`src/rtl/enemy_pursuit_fsm.sv`:
```
// Enemy car controller: chases the player or returns to spawn on a timed schedule,
// recovers from wall hits through TURN, and holds while the player is caught.
module enemy_pursuit_fsm #(
  parameter int START_X        = 320,
  parameter int START_Y        = 440,
  parameter int VELOCITY       = 1,
  parameter int MAP_W          = 1280,
  parameter int MAP_H          = 960,
  parameter int SIZE           = 16,
  parameter int DEADZONE       = 4,
  parameter int TURN_FRAMES    = 8,
  parameter int CHASE_FRAMES   = 420,
  parameter int SCATTER_FRAMES = 120
) (
  input  logic        frame_clk,
  input  logic        Reset,
  input  logic        enable,
  input  logic [10:0] player_x,
  input  logic [10:0] player_y,
  input  logic [4:0]  wall_hit,
  output logic [10:0] enemy_x,
  output logic [10:0] enemy_y,
  output logic [3:0]  enemy_dir,
  output logic        mode,
  output logic        caught
);

  typedef enum logic [1:0] {CHASE, SCATTER, TURN, HOLD} state_t;

  localparam logic [3:0] DIR_UP    = 4'b0001;
  localparam logic [3:0] DIR_DOWN  = 4'b0010;
  localparam logic [3:0] DIR_RIGHT = 4'b0100;
  localparam logic [3:0] DIR_LEFT  = 4'b1000;

  localparam logic signed [12:0] X_MIN = 13'(SIZE);
  localparam logic signed [12:0] X_MAX = 13'(MAP_W - 1 - SIZE);
  localparam logic signed [12:0] Y_MIN = 13'(SIZE);
  localparam logic signed [12:0] Y_MAX = 13'(MAP_H - 1 - SIZE);
  localparam logic signed [12:0] VEL   = 13'(VELOCITY);
  localparam logic [11:0]        DZ    = 12'(DEADZONE);
  localparam logic [11:0]        DZ2   = 12'(2 * DEADZONE);
  localparam logic [10:0]        HOME_X = 11'(START_X);
  localparam logic [10:0]        HOME_Y = 11'(START_Y);
  localparam logic [15:0]        TURN_LAST    = 16'(TURN_FRAMES - 1);
  localparam logic [15:0]        CHASE_LAST   = 16'(CHASE_FRAMES - 1);
  localparam logic [15:0]        SCATTER_LAST = 16'(SCATTER_FRAMES - 1);

  state_t      state_q, state_d;
  logic [10:0] x_q, x_d, y_q, y_d;
  logic [3:0]  dir_q, dir_d;
  logic        mode_q, mode_d;
  logic        caught_q, caught_d;
  logic [15:0] turn_cnt_q, turn_cnt_d;
  logic [15:0] mode_cnt_q, mode_cnt_d;

  // Differences are taken in 12-bit signed so a target left/above the enemy stays negative.
  function automatic logic signed [11:0] delta(input logic [10:0] to, input logic [10:0] from);
    return $signed({1'b0, to}) - $signed({1'b0, from});
  endfunction

  function automatic logic [11:0] mag(input logic signed [11:0] v);
    return v[11] ? 12'(-v) : 12'(v);
  endfunction

  function automatic logic [3:0] rotate_cw(input logic [3:0] d);
    case (d)
      DIR_UP:    return DIR_RIGHT;
      DIR_RIGHT: return DIR_DOWN;
      DIR_DOWN:  return DIR_LEFT;
      default:   return DIR_UP;
    endcase
  endfunction

  function automatic logic signed [12:0] step_x(input logic [3:0] d);
    case (d)
      DIR_RIGHT: return VEL;
      DIR_LEFT:  return -VEL;
      default:   return 13'sd0;
    endcase
  endfunction

  function automatic logic signed [12:0] step_y(input logic [3:0] d);
    case (d)
      DIR_DOWN: return VEL;
      DIR_UP:   return -VEL;
      default:  return 13'sd0;
    endcase
  endfunction

  function automatic logic [10:0] clamp(input logic signed [12:0] v,
                                        input logic signed [12:0] lo,
                                        input logic signed [12:0] hi);
    if (v < lo) return lo[10:0];
    if (v > hi) return hi[10:0];
    return v[10:0];
  endfunction

  always_ff @(posedge frame_clk or posedge Reset) begin
    if (Reset) begin
      state_q    <= CHASE;
      x_q        <= HOME_X;
      y_q        <= HOME_Y;
      dir_q      <= DIR_DOWN;
      mode_q     <= 1'b0;
      caught_q   <= 1'b0;
      turn_cnt_q <= '0;
      mode_cnt_q <= '0;
    end else begin
      state_q    <= state_d;
      x_q        <= x_d;
      y_q        <= y_d;
      dir_q      <= dir_d;
      mode_q     <= mode_d;
      caught_q   <= caught_d;
      turn_cnt_q <= turn_cnt_d;
      mode_cnt_q <= mode_cnt_d;
    end
  end

  logic signed [11:0] pdx, pdy, dx, dy;
  logic [11:0]        apdx, apdy, adx, ady;
  logic [10:0]        tx, ty;
  logic [3:0]         steer_dir, move_dir;
  logic               steer_move, do_move, caught_hit, released, out_of_range;
  logic signed [12:0] cand_x, cand_y, back_x, back_y;

  always_comb begin
    state_d    = state_q;
    x_d        = x_q;
    y_d        = y_q;
    dir_d      = dir_q;
    mode_d     = mode_q;
    caught_d   = caught_q;
    turn_cnt_d = turn_cnt_q;
    mode_cnt_d = mode_cnt_q;

    pdx  = delta(player_x, x_q);
    pdy  = delta(player_y, y_q);
    apdx = mag(pdx);
    apdy = mag(pdy);
    caught_hit = (apdx <= DZ) && (apdy <= DZ);
    released   = (apdx > DZ2) || (apdy > DZ2);

    tx  = (state_q == SCATTER) ? HOME_X : player_x;
    ty  = (state_q == SCATTER) ? HOME_Y : player_y;
    dx  = delta(tx, x_q);
    dy  = delta(ty, y_q);
    adx = mag(dx);
    ady = mag(dy);

    steer_dir  = dir_q;
    steer_move = 1'b0;
    if ((adx >= ady) && (adx > DZ)) begin
      steer_dir  = dx[11] ? DIR_LEFT : DIR_RIGHT;
      steer_move = 1'b1;
    end else if (ady > DZ) begin
      steer_dir  = dy[11] ? DIR_UP : DIR_DOWN;
      steer_move = 1'b1;
    end

    move_dir = (state_q == TURN) ? dir_q : steer_dir;
    do_move  = (state_q == TURN) || steer_move;
    cand_x   = $signed({2'b00, x_q}) + (do_move ? step_x(move_dir) : 13'sd0);
    cand_y   = $signed({2'b00, y_q}) + (do_move ? step_y(move_dir) : 13'sd0);
    back_x   = $signed({2'b00, x_q}) - step_x(dir_q);
    back_y   = $signed({2'b00, y_q}) - step_y(dir_q);
    out_of_range = (cand_x < X_MIN) || (cand_x > X_MAX) ||
                   (cand_y < Y_MIN) || (cand_y > Y_MAX);

    if (enable) begin
      if (caught_hit) begin
        state_d  = HOLD;
        caught_d = 1'b1;
      end else if (state_q == HOLD) begin
        if (released) begin
          state_d  = CHASE;
          caught_d = 1'b0;
        end
      end else if (wall_hit != 5'd0) begin
        x_d        = clamp(back_x, X_MIN, X_MAX);
        y_d        = clamp(back_y, Y_MIN, Y_MAX);
        dir_d      = rotate_cw(dir_q);
        state_d    = TURN;
        turn_cnt_d = '0;
      end else if (out_of_range) begin
        x_d        = clamp(cand_x, X_MIN, X_MAX);
        y_d        = clamp(cand_y, Y_MIN, Y_MAX);
        dir_d      = rotate_cw(move_dir);
        state_d    = TURN;
        turn_cnt_d = '0;
      end else begin
        x_d   = cand_x[10:0];
        y_d   = cand_y[10:0];
        dir_d = move_dir;
        if (state_q == TURN) begin
          if (turn_cnt_q == TURN_LAST) begin
            state_d    = mode_q ? SCATTER : CHASE;
            turn_cnt_d = '0;
          end else begin
            turn_cnt_d = turn_cnt_q + 16'd1;
          end
        end
      end

      // A mode flip only redirects the steering states; TURN and HOLD finish on their own.
      if (state_q != HOLD) begin
        if (mode_cnt_q == (mode_q ? SCATTER_LAST : CHASE_LAST)) begin
          mode_d     = ~mode_q;
          mode_cnt_d = '0;
          if ((state_d == CHASE) || (state_d == SCATTER))
            state_d = mode_d ? SCATTER : CHASE;
        end else begin
          mode_cnt_d = mode_cnt_q + 16'd1;
        end
      end
    end
  end

  always_comb begin
    enemy_x   = x_q;
    enemy_y   = y_q;
    enemy_dir = dir_q;
    mode      = mode_q;
    caught    = caught_q;
  end

endmodule
```
`config.mk`:
```
export PLATFORM = asap7
export DESIGN_NAME = enemy_pursuit_fsm
export DESIGN_NICKNAME = d
export VERILOG_FILES = /design/src/rtl/enemy_pursuit_fsm.sv
export SDC_FILE = /design/constraint.sdc
export NUM_CORES = 1
export LEC_CHECK = 0
export ABC_AREA = 1
export BUFFER_PORTS_ARGS = -buffer_cell BUFx2_ASAP7_75t_R
export CAP_MARGIN = 10
export CORE_MARGIN = 1.2
export CORE_UTILIZATION = 55
export CORNER = BC
export CTS_CLUSTER_DIAMETER = 5
export DETAILED_ROUTE_END_ITERATION = 7
export MAX_ROUTING_LAYER = M5
export PLACE_DENSITY = 0.75
export SYNTH_ARGS = -nofsm -noshare
export SYNTH_HDL_FRONTEND = slang
export SYNTH_SLANG_ARGS = --single-unit
```
`constraint.sdc`:
```
# times in ps, capacitances in fF
create_clock -name frame_clk -period 980 [get_ports frame_clk]
set_input_delay 245 -clock frame_clk [delete_from_list [all_inputs] [get_ports frame_clk]]
set_output_delay 245 -clock frame_clk [all_outputs]
set_load 0.5 [all_outputs]
```
==> out/results.ini, run 1 <==
[status]
status=completed

[routing]
viasPerCell=7.14
postRouteAntennaNets=0
dr_wl_m4_um=249
drtPass1Iterations=4
vias=12700
dr_wl_m3_mm=1.86
drcViolationCount=0
drtIter0Drc=229
drt-m2-wl_mm=1.25
routedWlPerCell_um=1.93
wl_mm=3.43

[clocking]
cts_resized=0
post-cts-setup-buffers=0
cts.clk_slew.worst_paths_ps=17
numCtsBuffers=9
clk_latency_ps=49
h-tree-depth=3
hold_buffers=0
cts_tree=built
cts.sinks=61
cts_root_buf=BUFx4
cts_buffer_depth=2

[worst_hold_path]
holdPathStages=1
hold_class=reg2reg

[setup_path]
critPathKind=in2reg
cp.required_ps=1013
max_stage_delay_ps=28
cp_common_cell=NAND2x1
r2r_slack_ps=88
crit_path_top_delay_cell=BUFx3
cp.arrival_ps=975
critPathMaxFanout=12
r2r_cells=40
start_kind=input pin
end_kind=flip-flop

[layout]
area_delta_synth_final_pct=6.26
seq_area_um2=23.1
final_nets=1689
fill_cells=1698
fin_area_um2=179
instances_no_fill=1778
multiInputGateArea_um2=130
final_layout_size_suffix_gt1_share_pct=25.0
diodes=0

[floorplanning]
die_h_um=19.9
ioPinCount=58
die_area_um2=395
rows=64
die-width_um=19.9
start_util_pct=55.9
core_um2=300

[sta]
slew_headroom_pct=57.4
tightestPinTransition_ps=136
tns_ps=0
fin_hold_ws_ps=42.5
finalCritPeriodShare_pct=96.2
fin_worst_skew_ps=5.03
setup_viol=0
slew_violations=0
hold_violations=0
rsz0062_at_grt=false
fin_crit_ps=942
max_freq_mhz=1060

[synth]
synth_top_area_share_pct=13.8
yosysWarnings=1
ys_seq_elements=61
ys_seq_area_share_pct=13.8
synth_top_cell_by_area=DFFASRHQNx1
synthFlopType=DFFASRHQNx1
syn_area_um2=168
synthCells=1537
async_flop_share_pct=100
synth_area_leaders=DFFASRHQNx1 14%, XOR2x2 12%, NAND2x1 10%
synth_area_per_cell_um2=0.109
synth_common_cells=243 x INVx1, 193 x NAND2x1, 193 x NOR2x1, 124 x OAI21x1, 122 x XOR2x2
synth_cell_type_count=47
synth.most_common_cell=INVx1

[placement]
post_dp_cell_area_um2=176
place_inst=1755
dpl.hpwl_mm=2.88
portBuffers=56
gp_congestion=0.702

[grt]
grt_pass1_wl_mm=5.56
grt_max_degree=46
track_usage_pct=13.9
grt-ovfl-total=0
grt_pass1_vias=11700

[run]
maxCapViolCount=0

-- metrics by stage --
stage          util [%]  worst slack (ps)
3_3_place_gp       58.6             -6.44
4_1_cts            59.2              31.9
2_1_floorplan         -              54.2
6_report           59.4              37.7
3_5_place_dp       58.6             -15.2
5_1_grt            59.4              6.65
-- final cells by class --
class / count / area share, %
inverter: 257 / 6.44
timing repair buffer: 74 / 3.20
sequential: 61 / 13.0
tap: 128 / 2.09
tie: 62 / 1.52
clock buffer: 10 / 0.645
clock inverter: 6 / 0.417
multi-input combinational: 1180 / 72.7
-- per-layer routing --
| layer | GRT usage, % | share of wire (%) | vias up |
|---|---|---|---|
| M3 | 24.4 | 54 | 613 |
| M5 | 1.69 | 2.1 | 0 |
| M2 | 23.9 | 37 | 6965 |
| M7 | - | 0 | - |
| M1 | - | - | 5055 |
| M6 | - | 0 | 0 |
| M4 | 1.09 | 7.3 | 67 |
-- layout by cell type, fill, tap and decap left out, drive strengths merged, types with 2 or more instances in the layout --
cell type  count
AOI211         7
XNOR2         24
OA211         10
AND3          43
OA21          49
NAND2        203
BUF           84
AO22           3
XOR2         124
MAJ            4
OR4            9
AOI22          7
FA            14
TIEHI         61
AO21         116
NOR2         201
DFFASRHQN     61
AO32           2
AND4           7
AND2          71
OR5            8
AOI21         96
AND5           3
NOR3          10
INV          262
OAI21        124
OR2            6
AO221          5
NAND3         30
-- logic make-up after synthesis --
kind of cell	share of synthesized area, %
simple gates	33.7
other cells	0.0521
xor+xnor	14.2
fa+ha+maj	2.01
compound gates	27.4
buf+inv	8.90
flops	13.8
-- worst paths after layout --
| path | from | end |
|---|---|---|
| max | player_x[3] | turn_cnt_q[10] |
| min | turn_cnt_q[3] | turn_cnt_q[3] |
| max reg2reg | state_q[1] | turn_cnt_q[10] |
| min reg2reg | turn_cnt_q[3] | turn_cnt_q[3] |
| max in group asynchronous | Reset | enemy_x[6] |
| min in group asynchronous | Reset | turn_cnt_q[8] |
-- flip-flops by register name, indices dropped and copies added (netlist names) --
signal	count
mode_cnt_q	16
state_q	2
enemy_x	11
enemy_dir	4
turn_cnt_q	16
mode	1
enemy_y	10
caught	1
-- critical path: cells and delay by family --
| family | cells | cell delay (ps) |
|---|---|---|
| xor gates and xnor gates | 1 | 20 |
| adders and majority gates | 1 | 25 |
| AOI/OAI and AO/OA | 11 | 189 |
| and+or+nand+nor | 22 | 355 |
| buffers and inverters | 7 | 128 |
Power of run 1 is not shown: default switching activity piles up to over one toggle a cycle in this logic, so the estimate is an artifact.
==> run 2: changes to the inputs <==
--- a/config.mk
+++ b/config.mk
@@ -8,13 +8,15 @@
 export ABC_AREA = 1
 export BUFFER_PORTS_ARGS = -buffer_cell BUFx2_ASAP7_75t_R
 export CAP_MARGIN = 10
+export CELL_PAD_IN_SITES_DETAIL_PLACEMENT = 0
+export CELL_PAD_IN_SITES_GLOBAL_PLACEMENT = 1
 export CORE_MARGIN = 1.2
-export CORE_UTILIZATION = 55
+export CORE_UTILIZATION = 50
 export CORNER = BC
 export CTS_CLUSTER_DIAMETER = 5
 export DETAILED_ROUTE_END_ITERATION = 7
 export MAX_ROUTING_LAYER = M5
-export PLACE_DENSITY = 0.75
+export PLACE_DENSITY_LB_ADDON = 0.1
 export SYNTH_ARGS = -nofsm -noshare
 export SYNTH_HDL_FRONTEND = slang
 export SYNTH_SLANG_ARGS = --single-unit
==> run 2 against run 1 <==
Net effect: die area increased by 8.8%; highest routed layer unchanged; clock skew decreased by 2.0 ps; via count decreased by 1.5%; final cell count increased by 0.45%; largest cell class unchanged.
==> out/results.ini, run 2 (synthesis results as in run 1) <==
[status]
status=completed

[setup_path]
r2r_end=turn_cnt_q[10]
crit_path_end=turn_cnt_q[10]
crit_path_top_delay_cell=NOR2x2
max_stage_delay_ps=29
cp.arrival_ps=986
r2r_cells=43
timing.rr.start=state_q[1]
end_kind=flip-flop
r2r_slack_ps=79
startpoint=player_x[3]
critPathKind=in2reg
start_kind=input pin
cp.required_ps=1013
critPathMaxFanout=14
cp_common_cell=NAND2x1

[floorplanning]
die-width_um=20.7
die_area_um2=430
die_h_um=20.7
core_um2=330
rows=67
ioPinCount=58
start_util_pct=50.9

[layout]
final_nets=1691
layout_commonest_cell=INVx1
layout_common_cells=242 x INVx1, 193 x NAND2x1, 193 x NOR2x1, 124 x OAI21x1, 122 x XOR2x2
final_layout_size_suffix_gt1_share_pct=25.1
diodes=0
seq_area_um2=23.1
area_delta_synth_final_pct=6.53
fill_cells=1969
instances_no_fill=1786
multiInputGateArea_um2=130

[run]
maxCapViolCount=0

[sta]
max_freq_mhz=1050
slew_headroom_pct=58.2
slew_violations=0
tightestPinTransition_ps=134
hold_violations=0
rsz0062_at_grt=false
fin_worst_skew_ps=3.03
fin_crit_ps=953
finalCritPeriodShare_pct=97.2
setup_viol=0

[routing]
drtIter0Drc=197
vias=12500
wl_mm=3.63
viasPerCell=7.01
postRouteAntennaNets=0
routedWlPerCell_um=2.03
drcViolationCount=0
drtPass1Iterations=4

[clocking]
cts_root_buf=BUFx4
cts.sinks=61
cts_resized=0
cts_tree=built
clk_latency_ps=48
cts_buffer_depth=2
numCtsBuffers=9
cts.clk_slew.worst_paths_ps=16
h-tree-depth=3

[grt]
grt_max_degree=45
grt-ovfl-total=0
grt_pass1_vias=11700
track_usage_pct=13.3
grt_pass1_wl_mm=5.77

[placement]
portBuffers=56
place_inst=1763
dpl.hpwl_mm=3.03
gp_congestion=0.670

[worst_hold_path]
hold_class=reg2reg

==> run 2: cell types whose count changed in the layout (fill, tap and decap cells not counted) <==
cell	delta
INVx5	+1
BUFx12	+2
BUFx8	+1
CKINVDCx5p33	-1
INVx4	-2
BUFx6f	-1
INVx3	-1
BUFx3	+3
==> run 2: timing repair <==
| action | 4_1_cts | 5_1_grt |
|---|---|---|
| hold buffers | 0 | 0 |
| setup buffers | 0 | 7 |
| endpoints found under the hold margin | 0 | 0 |
| endpoints found under the setup margin | 0 | 1 |
==> run 2: layer usage <==
layer / GRT usage (%) / wire length, um
M6: - / 0
M4: 1.26 / 201
M3: 22.1 / 1880
M5: 1.94 / 74
M7: - / 0
M2: 24.0 / 1470
==> run 2: cell type report <==
type	count	share of cell area, %
Multi-Input combinational cell	1180	72.5
Sequential cell	61	12.9
Inverter	257	6.43
Timing Repair Buffer	76	3.26
Tap cell	134	2.18
Tie cell	62	1.52
Clock buffer	13	1.00
Clock inverter	3	0.155
==> run 2: critical path: cells and delay by family <==
family | cells | cell delay [ps]
AOI/OAI and AO/OA | 12 | 198
adders and majority gates | 1 | 26
buffers and inverters | 6 | 104
xor gates and xnor gates | 1 | 28
and+or+nand+nor | 23 | 368
==> run 2: through the flow <==
step                      setup TNS [ps]  worst slack, ps  area (um2)  hold WS (ps)  util, %
after global routing                   0             5.78         179          45.3     54.2
after CTS                              0             29.2         178          43.0     54.0
final                                  0             27.3         179          42.8     54.2
after global placement             -37.5            -11.9         176          42.6     53.4
after detailed placement            -142            -19.4         176          42.2     53.4
after floorplan                        0             54.2         171          40.5        -
==> run 2: worst min-delay path by stage <==
| stage | cells after the start | start | end | slack (ps) |
|---|---|---|---|---|
| 2_1_floorplan | 1 | turn_cnt_q[3] | turn_cnt_q[3] | 40 |
| 3_3_place_gp | 1 | turn_cnt_q[3] | turn_cnt_q[3] | 43 |
| 3_5_place_dp | 1 | turn_cnt_q[3] | turn_cnt_q[3] | 42 |
| 4_1_cts | 1 | turn_cnt_q[3] | turn_cnt_q[3] | 43 |
| 5_1_grt | 1 | turn_cnt_q[3] | turn_cnt_q[3] | 45 |
| 6_report | 1 | turn_cnt_q[3] | turn_cnt_q[3] | 43 |
Power of run 2 is left out for the same reason.
==> run 3: changes to the inputs <==
--- a/config.mk
+++ b/config.mk
@@ -6,8 +6,8 @@
 export NUM_CORES = 1
 export LEC_CHECK = 0
 export ABC_AREA = 1
-export BUFFER_PORTS_ARGS = -buffer_cell BUFx2_ASAP7_75t_R
-export CAP_MARGIN = 10
+export BUFFER_PORTS_ARGS = -buffer_cell BUFx3_ASAP7_75t_R
+export CAP_MARGIN = 0
 export CELL_PAD_IN_SITES_DETAIL_PLACEMENT = 0
 export CELL_PAD_IN_SITES_GLOBAL_PLACEMENT = 1
 export CORE_MARGIN = 1.2
==> run 3 against run 2 <==
Net effect: clock skew up 0.93 ps; sequential cell count unchanged; highest routed layer unchanged; routed wire length about the same; largest cell class unchanged; cell area about the same; critical path type unchanged.
==> out/results.ini, run 3 (synthesis results as in run 1) <==
[setup_path]
critPathKind=in2reg
end_kind=flip-flop
start_kind=input pin
max_stage_delay_ps=35
cp_common_cell=NAND2x1
crit_path_top_delay_cell=NOR2x2
cp.required_ps=1013
cp.arrival_ps=977
critPathMaxFanout=16

[layout]
layout_commonest_cell=INVx1
diodes=0
instances_no_fill=1782
final_nets=1687
layout_common_cells=242 x INVx1, 193 x NAND2x1, 193 x NOR2x1, 124 x OAI21x1, 122 x XOR2x2
area_delta_synth_final_pct=6.64
final_layout_size_suffix_gt1_share_pct=24.9

[sta]
fin_crit_ps=943
setup_viol=0
finalCritPeriodShare_pct=96.3
slew_headroom_pct=52.4
max_freq_mhz=1060
tightestPinTransition_ps=152
rsz0062_at_grt=false
slew_violations=0
hold_violations=0
fin_worst_skew_ps=3.96

[routing]
routedWlPerCell_um=2.04
drtIter0Drc=130
postRouteAntennaNets=0
viasPerCell=7.02
wl_mm=3.63
drtPass1Iterations=4
drcViolationCount=0
vias=12500

[clocking]
clk_latency_ps=48
hold_buffers=0
h-tree-depth=3
cts_root_buf=BUFx4
cts.clk_slew.worst_paths_ps=18
cts.sinks=61
cts_resized=0
cts_tree=built
cts_buffer_depth=2
numCtsBuffers=9
post-cts-setup-buffers=0

[placement]
dpl.hpwl_mm=3.04
gp_congestion=0.655
place_inst=1766
portBuffers=56

[floorplanning]
die_h_um=20.7
ioPinCount=58
core_um2=330
rows=67
start_util_pct=50.9
die_area_um2=430
die-width_um=20.7

[grt]
grt_max_degree=51
track_usage_pct=13.2
grt_pass1_vias=11600
grt-ovfl-total=0
grt_pass1_wl_mm=5.73

[run]
maxCapViolCount=0

[status]
status=completed

[worst_hold_path]
hold_class=reg2reg

-- run 3: cell count changes in the layout (fill, tap and decap cells not counted) --
cell and delta:
BUFx3 +50, INVx4 +3, BUFx2 -56, BUFx12 -3, INVx3 -1, INVx5 +1
BUFx6f +2
-- run 3: critical path: cells and delay by family --
| kind | cells | cell delay [ps] |
|---|---|---|
| and+or+nand+nor | 22 | 351 |
| adders and majority gates | 1 | 26 |
| xor gates and xnor gates | 3 | 91 |
| AOI/OAI and AO/OA | 11 | 167 |
| buffers and inverters | 5 | 84 |
-- run 3: final cells by class --
| cell class | count | area, um2 |
|---|---|---|
| clock buffers | 10 | 1.09 |
| clock inverters | 6 | 0.569 |
| fillers | 1973 | 151 |
| inverters | 257 | 11.5 |
| multi-input cells | 1180 | 130 |
| flip-flops and latches | 61 | 23.1 |
| well taps | 134 | 3.91 |
| tie cells | 62 | 2.71 |
| repair buffers | 72 | 6.42 |
-- run 3: final timing paths --
| check | startpoint | endpoint | slack [ps] | depth (start not counted) |
|---|---|---|---|---|
| min in group asynchronous | Reset | mode_cnt_q[8] | 202 | 2 |
| max in group asynchronous | Reset | enemy_y[5] | 660 | 3 |
| setup reg to reg | state_q[1] | turn_cnt_q[10] | 103 | 41 |
| setup / recovery | player_x[3] | turn_cnt_q[10] | 37 | 42 |
| hold / removal | turn_cnt_q[3] | turn_cnt_q[3] | 43 | 1 |
| hold reg to reg | turn_cnt_q[3] | turn_cnt_q[3] | 43 | 1 |
-- run 3: through the flow --
step / setup slack (ps) / setup TNS [ps] / util, % / hold slack [ps] / instance area, um2
2_1_floorplan: 54.2 / 0 / - / 40.5 / 171
4_1_cts: 41.5 / 0 / 54.3 / 42.8 / 179
3_3_place_gp: 0.325 / 0 / 53.8 / 42.5 / 177
5_1_grt: 4.94 / 0 / 54.3 / 44.3 / 179
3_5_place_dp: -8.00 / -15.5 / 53.8 / 42.1 / 177
6_report: 36.5 / 0 / 54.3 / 43.0 / 179
-- run 3: routing by layer --
metal,vias up,wire (um),GRT usage [%]
M1,5052,-,-
M7,-,0,-
M3,466,1890,22.4
M2,6932,1470,23.5
M5,0,62,1.60
M4,64,206,1.23
M6,0,0,-
Power of run 3 is left out for the same reason.
